==> config.mk <==
export PLATFORM = ihp-sg13g2
export DESIGN_NAME = signed_bcd_converter
export DESIGN_NICKNAME = d
export VERILOG_FILES = /design/src/rtl/game_pkg.sv /design/src/rtl/bcd_add3_digit.sv /design/src/rtl/signed_bcd_converter.sv
export SDC_FILE = /design/constraint.sdc
export NUM_CORES = 1
export LEC_CHECK = 0
export BUFFER_PORTS_ARGS = -buffer_cell sg13g2_buf_2
export CAP_MARGIN = 15
export CORE_ASPECT_RATIO = 0.8
export CORE_MARGIN = 20
export CORE_UTILIZATION = 57
export DETAILED_ROUTE_END_ITERATION = 8
export HOLD_SLACK_MARGIN = 0.05
export PLACE_DENSITY_LB_ADDON = 0.05
export SETUP_SLACK_MARGIN = 0.4
export SLEW_MARGIN = 20
export SYNTH_ARGS = -nofsm -noshare
export SYNTH_HDL_FRONTEND = slang
export SYNTH_SLANG_ARGS = --single-unit
==> constraint.sdc <==
create_clock -name i_clk -period 1.9 [get_ports i_clk]
set_input_delay 0.38 -clock i_clk [delete_from_list [all_inputs] [get_ports i_clk]]
set_output_delay 0.38 -clock i_clk [all_outputs]
set_load 0.005 [all_outputs]
==> src/rtl/game_pkg.sv <==
// Shared constants and types for the game display pipeline.
package game_pkg;

  localparam int BCD_DIGITS_INT = 5;
  localparam int BCD_DISP_MAX   = 999;

  typedef enum logic [1:0] {
    IDLE,
    SHIFT,
    DONE
  } bcd_state_t;

endpackage

==> src/rtl/bcd_add3_digit.sv <==
// Double-dabble correction cell: a BCD digit of 5 or more gets 3 added
// before the shift, so that it carries correctly into the next digit.
module bcd_add3_digit (
  input  logic [3:0] d,
  output logic [3:0] q
);

  assign q = (d >= 4'd5) ? (d + 4'd3) : d;

endmodule

==> src/rtl/signed_bcd_converter.sv <==
// Iterative two's-complement to sign-magnitude BCD converter (double dabble),
// saturating the displayed value at 999.
//   state | meaning
//   IDLE  | waiting for a request, o_ready high
//   SHIFT | one add-3/shift step per cycle, W cycles in total
//   DONE  | result registers just loaded, o_valid high
module signed_bcd_converter
  import game_pkg::*;
#(
  parameter int W = 12
) (
  input  logic         i_clk,
  input  logic         i_rst,
  input  logic         i_valid,
  input  logic [W-1:0] i_value,
  output logic         o_ready,
  output logic         o_valid,
  output logic         o_neg,
  output logic [3:0]   o_hundreds,
  output logic [3:0]   o_tens,
  output logic [3:0]   o_ones,
  output logic         o_ovf
);

  localparam int CW = $clog2(W);
  localparam int BW = 4 * BCD_DIGITS_INT;

  bcd_state_t     state_q, state_d;
  logic [W-1:0]   mag_q;
  logic           neg_q;
  logic [BW-1:0]  bcd_q, bcd_adj, bcd_shift;
  logic [CW-1:0]  cnt_q;
  logic           accept, last_shift;

  for (genvar g = 0; g < BCD_DIGITS_INT; g++) begin : g_add3
    bcd_add3_digit u_add3 (
      .d(bcd_q[4*g +: 4]),
      .q(bcd_adj[4*g +: 4])
    );
  end

  assign bcd_shift  = {bcd_adj[BW-2:0], mag_q[W-1]};
  assign o_ready    = (state_q == IDLE);
  assign accept     = i_valid & o_ready;
  assign last_shift = (state_q == SHIFT) && (cnt_q == '0);

  always_ff @(posedge i_clk or posedge i_rst) begin
    if (i_rst) state_q <= IDLE;
    else       state_q <= state_d;
  end

  always_comb begin
    state_d = state_q;
    case (state_q)
      IDLE:    if (accept) state_d = SHIFT;
      SHIFT:   if (cnt_q == '0) state_d = DONE;
      DONE:    state_d = IDLE;
      default: state_d = IDLE;
    endcase
  end

  always_ff @(posedge i_clk or posedge i_rst) begin
    if (i_rst) begin
      mag_q      <= '0;
      neg_q      <= 1'b0;
      bcd_q      <= '0;
      cnt_q      <= '0;
      o_valid    <= 1'b0;
      o_neg      <= 1'b0;
      o_hundreds <= '0;
      o_tens     <= '0;
      o_ones     <= '0;
      o_ovf      <= 1'b0;
    end else begin
      o_valid <= last_shift;
      if (accept) begin
        // The most negative input negates to 2^(W-1), which still fits unsigned.
        mag_q <= i_value[W-1] ? (~i_value + 1'b1) : i_value;
        neg_q <= i_value[W-1];
        bcd_q <= '0;
        cnt_q <= CW'(W - 1);
      end else if (state_q == SHIFT) begin
        bcd_q <= bcd_shift;
        mag_q <= {mag_q[W-2:0], 1'b0};
        cnt_q <= cnt_q - 1'b1;
      end
      // Outputs load from the final shift result so they are visible in DONE.
      if (last_shift) begin
        if (|bcd_shift[BW-1:12]) begin
          o_hundreds <= 4'd9;
          o_tens     <= 4'd9;
          o_ones     <= 4'd9;
          o_ovf      <= 1'b1;
        end else begin
          o_hundreds <= bcd_shift[11:8];
          o_tens     <= bcd_shift[7:4];
          o_ones     <= bcd_shift[3:0];
          o_ovf      <= 1'b0;
        end
        o_neg <= neg_q & (|bcd_shift);
      end
    end
  end

endmodule

==> results of run 1 <==
## path summary, 6_finish.rpt
| kind | to | slack, ns | cells after the start |
|---|---|---|---|
| max | o_hundreds[0] | 0.60 | 6 |
| min | o_ones[3] | 0.29 | 2 |
| max reg2reg | o_hundreds[0] | 0.60 | 6 |
| min reg2reg | o_ones[3] | 0.29 | 2 |
| max in group asynchronous | mag_q[3] | 1.00 | 4 |
| min in group asynchronous | mag_q[6] | 0.39 | 2 |
## worst max-delay path, stage by stage (launching register included)
cell	delay [ns]
sg13g2_dfrbpq_1	0.26
sg13g2_nor2b_2	0.20
sg13g2_nand2_2	0.15
sg13g2_inv_2	0.05
sg13g2_nand3_1	0.13
sg13g2_nor3_2	0.26
sg13g2_a22oi_1	0.12
## flip-flops by register name, indices dropped and copies added, names as in the netlist
name	count
o_ones	4
o_valid	1
neg_q	1
mag_q	12
bcd_q	20
o_ovf	1
state_q	2
cnt_q	4
o_hundreds	4
o_tens	4
o_neg	1
## metrics by stage
stage                     setup slack (ns)  area, µm²  total power [W]  cells
after floorplan                      0.665       5010          0.00317    305
after global placement               0.529       5350          0.00351    346
after detailed placement             0.494       5350          0.00354    346
after CTS                            0.604       5490          0.00395    357
after global routing                 0.485       5490          0.00418    357
final                                0.603       5490          0.00394    357
## cells by family (layout without fill, tap and decap cells)
group,after synthesis,in the layout,share of synthesized area (%)
and+or+nand+nor,110,110,19.9
AOI/OAI and AO/OA,90,90,17.5
buffers and inverters,34,86,4.64
DFF,54,54,52.8
muxes,3,3,1.09
xor gates and xnor gates,14,14,4.06
## power breakdown
group / total (W) / switching [W] / internal, W
registers: 0.00238 / 0.000243 / 0.00213
logic: 0.00115 / 0.000660 / 0.000487
clock network: 0.000412 / 0.000234 / 0.000178
total: 0.00394 / 0.00114 / 0.00280
## cells in the final DEF, fill, tap and decap left out, types with 3 or more instances in the layout
cell type	count
sg13g2_buf_4	9
sg13g2_nand2_1	34
sg13g2_nand3_1	15
sg13g2_buf_1	24
sg13g2_xnor2_1	8
sg13g2_a21oi_1	12
sg13g2_dfrbpq_1	54
sg13g2_inv_1	20
sg13g2_mux2_1	3
sg13g2_and4_1	3
sg13g2_nor2_1	19
sg13g2_buf_2	31
sg13g2_a22oi_1	16
sg13g2_nor3_1	11
sg13g2_o21ai_1	54
sg13g2_nand2b_1	4
sg13g2_and2_1	7
sg13g2_xor2_1	6
sg13g2_or4_1	4
sg13g2_a21o_1	6
## routing by layer
layer   wire, µm  track usage [%]
Metal2      4380             16.1
Metal3      4200             12.0
Metal5         0                0
Metal4       110                0
## synthesized netlist by cell type (3+ instances only)
| master | n |
|---|---|
| sg13g2_dfrbpq_1 | 54 |
| sg13g2_o21ai_1 | 54 |
| sg13g2_nand2_1 | 34 |
| sg13g2_inv_1 | 19 |
| sg13g2_nor2_1 | 19 |
| sg13g2_a22oi_1 | 16 |
| sg13g2_nand3_1 | 15 |
| sg13g2_a21oi_1 | 12 |
| sg13g2_buf_1 | 11 |
| sg13g2_nor3_1 | 11 |
| sg13g2_xnor2_1 | 8 |
| sg13g2_and2_1 | 7 |
| sg13g2_a21o_1 | 6 |
| sg13g2_xor2_1 | 6 |
| sg13g2_nand2b_1 | 4 |
| sg13g2_or4_1 | 4 |
| sg13g2_and4_1 | 3 |
| sg13g2_mux2_1 | 3 |
## final cells by class
cell class              count  area, µm²  share of cell area (%)
flip-flops and latches     54       2650                    48.2
multi-input cells         217       2130                    38.9
clock buffers               9        131                    2.38
clock inverters             2       10.9                   0.198
repair buffers             55        455                    8.30
inverters                  20        112                    2.05
==> results.txt, run 1 <==
The timing startpoint of the critical path was state_q[1]. In this run the biggest area consumer among cell types represents 52.8% of the synthesized area. The tools report the total die area as 17900 µm². The placed wire-length estimate after detailed placement is 6770 µm, and the arrival time at the worst endpoint is 1.40 ns. Power spread over the standard cell area amounts to 717 nW/µm². The type of the setup path with the least slack is reg -> reg.

The final-report max-slew violation count came out at 0. Clock skew on the completed layout was measured at 0.00715 ns. The TritonCTS buffer count is 9.

The number of nets in the synthesized netlist is 320. In this run the static leakage power is 203 nW. Dividing the detail-routed via count by the number of cells gives 6.37. The start point of the worst hold path is o_ones[3]. The largest net degree at the start of global routing was 9; the flip-flop and latch count after synthesis was 54. The number of top-level design ports was 31; the post-CTS repair timing setup buffer count was 0.

The share of the Yosys chip area taken by registers is 52.8%. In the post-synthesis netlist, the biggest area contributors are sg13g2_dfrbpq_1 53%, sg13g2_o21ai_1 9.8%, sg13g2_nand2_1 4.9%. The element type at the critical path start was a flip-flop. The initial utilization of the core area, before any placement, comes to 60.3%. In the routed design, unresolved DRC markers number 0.

TritonCTS built the clock tree. For this design, the sink count on the clock tree is 54. The logs give 0 for the reported max-cap violation count and 66.1% for the utilization after layout.

The later pin in the worst-skew pair is clocked with a latency of 0.24 ns. The routed design has 8690 µm of wire. The run gives 0 as the number of antenna violations at the first check in global routing. The number of fillers in the final layout is 410. The DRC violation total after the first TritonRoute iteration came out at 81. The run finished with clean final reports. The first detailed-routing pass took 4 iterations. The largest total area in the synthesized netlist belongs to sg13g2_dfrbpq_1.

Of the available clock period, the critical path in the final layout requires 68.3%. The maximum net fanout on the critical path was 8. Once detail routing completed, the nets flagged for antenna violations numbered 0. The maximum vdd ir drop came out at 0.00782 V. The logs give 0 for the final number of setup-violating endpoints and 305 for the number of cells produced by synthesis. The post-cts hold buffer count was 0. The net total in the final layout came out at 372. The first-pass GRT wire length is 14300 µm, and the slew at the pin with the worst max-slew slack is 0.452 ns.

The run gives 31 as the count of unique library cells instantiated by Yosys. Clock-pin slew was measured on the worst setup and hold paths at 0.05 ns. The run gives 2273 as the total via count after detailed routing. The die outline height was 124 µm; the area growth from synthesis to layout was 9.53%.

The final hold slack was 0.291 ns; the tap cell instance count was 0. The tools report the H-tree depth reported by CTS as 3. For the total count of hold-check failures in the final report, the log shows 0.

Category of the worst setup path capture point: a flip-flop. The post-route netlist has 13.2% of its cells at a drive strength greater than 1. For the worst setup path, the data required time is 2.00 ns.

Buffers placed on the I/O ports in this run total 30. The run gives 0 as the aggregate global routing overflow. After detailed routing, the average wire length per cell comes to 24.3 µm. Row generation in the floorplan step produced 21 rows. The horizontal die dimension works out to 145 µm.

Global routing used 6.90% of the available tracks across all layers. Most common flop cell mapped by yosys: sg13g2_dfrbpq_1. The final estimated routing congestion in global placement was 0.503. The worst register-to-register path begins at state_q[1].

The max-fanout violation count is 0. The tightest min-delay check is of the reg -> reg type. Adding up every negative setup slack in the final design gives 0 ns. Setup repair after global routing left no endpoint under its margin.

The synthesized netlist occupies a cell area of 5010 µm². For the yosys synthesis warning count, the log shows 1. In this run the tightest slew margin relative to its limit is 82.0%. The number of global-route vias before repair was 2375. A synthesized cell averages 16.4 µm².

The clock tree root buffer cell was sg13g2_buf_4. For this run, the top clock speed supported by timing is 771 MHz. For the maximum number of buffers from clock root to sink, the log shows 2. In this run, post-CTS repair resized a total of 0 instances. The core region area came out at 8310 µm². 0 antenna diodes ended up in the layout.

The clock period minus worst slack came out at 1.30 ns.
No activity file was read; power rests on OpenSTA's default activity.
==> run 2, diff against run 1 <==
CORE_UTILIZATION = 53   (was 57)
clock period = 1.1 ns   (was 1.9 ns; I/O delays follow)
==> results.txt, run 2 (synthesis results as in run 1) <==
The logs give 14 (+14) for the final number of setup-violating endpoints and 0 (unchanged) for the reported max-cap violation count. The Metal4 track utilization from global routing was 0.0250% (+0.025 points); the largest net degree at the start of global routing was 9 (unchanged). The cell count after placement was 385 (+11%).

The run gives 1.21 ns (-0.79 ns) as the worst path required time. For the largest clock skew in the final design, the log shows 0.0103 ns (+0.00319 ns). The global routing stage identified its most utilized layer as Metal2. The run gives -0.819 ns (-0.819 ns) as the final-layout setup total negative slack.

STA classifies the critical path startpoint as a flip-flop. Ranked by flip-flop count, first place goes to bcd_q. The TritonCTS buffer count came out at 9 (unchanged). Maximum number of buffers from clock root to sink: 2 (unchanged).

The number of flip-flops under the largest register name works out to 20 (unchanged). Number of antenna violations at the first check in global routing: 0 (unchanged). The maximum net fanout on the critical path was 4 (-4); the total via count after detailed routing was 2709 (+19%). The leakage power was 186 nW (-8.6%). For the number of cell rows, the log shows 22 (+4.8%).

The via-per-instance ratio was 6.01 (-5.7%). The number of cells on the worst reg-to-reg path is 7 (+1). The logs give 0.203 ns (-0.0883 ns) for the final hold slack and 11100 µm (+28%) for the wire length reported by the detailed router. TritonCTS built the clock tree.

The core region area is 9020 µm² (+8.6%). The number of input and output port buffers inserted was 30 (unchanged). The share of final-layout standard cells stronger than drive strength 1 was 28.6% (+15 points). The post-detailed-route count of antenna-violating nets was 0 (unchanged). The path class of the lowest-slack min-delay path was in -> async.

The detailed-route DRC error count is 0 (unchanged), and the worst setup slack after layout is -0.0914 ns (-0.694 ns). The final-report max-slew violation count was 0 (unchanged); the placed wire-length estimate after detailed placement was 7250 µm (+7.0%). For the final estimated routing congestion in global placement, the log shows 0.461 (-8.4%).

The power density normalized to cell area was 1210 nW/µm² (+69%); the H-tree depth reported by CTS was 3 (unchanged). The total clock sinks was 54 (unchanged). The global router's overall resource usage is 7.86% (+0.96 points), and the clock period minus worst slack is 1.19 ns (-0.106 ns).

The worst setup path is captured at a flip-flop. The kind of cell adding the most delay to the critical path is simple AND/OR/NAND/NOR gates. The number of top-level design ports came out at 31 (unchanged). The worst register-to-register path begins at bcd_q[14].

The setup slack on the worst flop-to-flop path came out at -0.09 ns (-0.69 ns). The stage delay of the slowest cell on the critical path was 0.26 ns (about the same). For the total die area, the log shows 18900 µm² (+5.3%). The tools report the first-pass GRT wire length as 16800 µm (+18%). The type of the setup path with the least slack is reg -> reg.

Antenna diode count: 0 (unchanged). The run gives 1.30 ns (-0.10 ns) as the arrival time at the worst endpoint. The tools report the Metal3 routing resource usage after global routing as 12.3% (+0.38 points).

The die outline height was 127 µm (+2.5%); the Metal2 global-route usage was 20.1% (+4.0 points). Setup repair after global routing could not meet its margin everywhere. The tools report the clock tree root buffer cell as sg13g2_buf_4. For the max-fanout violation count, the log shows 0 (unchanged). The run gives 839 MHz (+8.9%) as the maximum frequency from static timing analysis.

The clock network latency to the later pin of the worst-skew pair was 0.24 ns (about the same); the final period utilization was 108% (+40 points). The headroom to the max-slew limit was 91.0% (+9.0 points). The flow ran to the end, but the final reports show violations. The number of fillers in the final layout was 374 (-8.8%); the wire length per cell was 24.7 µm (+1.3%).

The tap cell instance count was 0 (unchanged); the number of standard cells in the layout, taps in and fillers out was 451 (+26%). The logs give 6950 µm² (+27%) for the final non-filler cell area and 0.0101 V (+29%) for the maximum vdd ir drop. The cell repeated most along the worst path is sg13g2_o21ai_1. The horizontal die dimension is 149 µm (+2.7%). In this run the critical register-to-register path is captured at o_tens[2]. Leaving out fill and tap cells, the most frequent cell in the layout is sg13g2_buf_1. For the initial cell density of the core, the log shows 55.5% (-4.8 points).

The number of buffers and inverters on the critical path was 2 (+1). The standard cell with the maximum stage delay on the critical path is sg13g2_or4_1. The post-placement setup slack is -0.0573 ns (-0.552 ns). The final reports fail on negative setup slack.

The tools report the number of global-route vias before repair as 2707 (+14%). The largest registers in the layout are bcd_q x20, mag_q x12. For the aggregate global routing overflow, the log shows 0 (unchanged). The area growth from synthesis to layout is 38.8%. The total count of hold-check failures in the final report was 0 (unchanged); the net total in the final layout was 462 (+24%). The slew at the pin with the worst max-slew slack is 0.225 ns (-0.226 ns), and the DRC violation total after the first TritonRoute iteration is 142 (+75%). The signal on the critical path passes through buf_1 -> nor2_1 -> o21ai_1 -> nand2_2 -> or4_1 -> buf_4 -> o21ai_1. For the instance area after placement, the log shows 5780 µm² (+8.1%). In the layout the commonest cells are 74 x sg13g2_buf_1, 54 x sg13g2_o21ai_1, 47 x sg13g2_dfrbpq_1. The clock slew seen by the registers of the worst setup and hold paths was 0.05 ns (about the same); the total iterations of the first detailed-routing run was 4 (unchanged).
-- run 2: cell count changes in the layout (fill, tap and decap cells not counted), moves of 4 or more --
cell / change
sg13g2_buf_1: +50
sg13g2_buf_16: +7
sg13g2_buf_2: +15
sg13g2_buf_8: +19
sg13g2_dfrbpq_1: -7
sg13g2_dfrbpq_2: +7
sg13g2_nand2_1: -14
sg13g2_nand2_2: +14
sg13g2_nor2_1: -4
sg13g2_nor2_2: +4
sg13g2_nor3_1: -6
sg13g2_nor3_2: +6
-- run 2: what timing repair did --
item	in CTS	in global routing
hold buffers	0	0
hold endpoints to repair	0	0
setup endpoints to repair	70	70
pin swaps	38	12
resized for setup	66	23
setup buffers	43	8
-- run 2: worst max path at each step --
stage                     from   endpoint  slack (ns)  depth (start not counted)
CTS                  bcd_q[14]  o_tens[2]       -0.04                          6
detailed placement  i_value[1]  mag_q[10]       -0.06                          6
global placement     bcd_q[14]  o_tens[2]       -0.06                          6
global route         bcd_q[15]  o_tens[2]       -0.19                          6
floorplan           i_value[1]  mag_q[10]        0.03                          5
finish               bcd_q[14]  o_tens[2]       -0.09                          7
-- run 2: report_power, final --
| part | switching (W) | total [W] | internal [W] |
|---|---|---|---|
| clock | 0.000422 | 0.000770 | 0.000348 |
| combinational | 0.00166 | 0.00359 | 0.00193 |
| sequential | 0.000369 | 0.00407 | 0.00370 |
| total | 0.00245 | 0.00843 | 0.00598 |
-- run 2: cell type report --
class / instances / area, µm² / area share [%]
clock inverter: 2 / 10.9 / 0.157
clock buffer: 13 / 160 / 2.30
timing repair buffer: 145 / 1730 / 24.9
multi-input combinational: 217 / 2270 / 32.6
sequential: 54 / 2660 / 38.2
inverter: 20 / 122 / 1.75
-- run 2: metrics by stage --
stage          power (W)  util, %
3_5_place_dp     0.00644     64.1
6_report         0.00843     77.1
5_1_grt          0.00884     77.1
2_1_floorplan    0.00584        -
4_1_cts          0.00814     74.8
3_3_place_gp     0.00639     64.1
-- run 2: per-layer routing --
metal / wire length, µm / part of all wire [%]
Metal2: 6150 / 55
Metal5: 0 / 0
Metal3: 4680 / 42
Metal4: 288 / 2.6
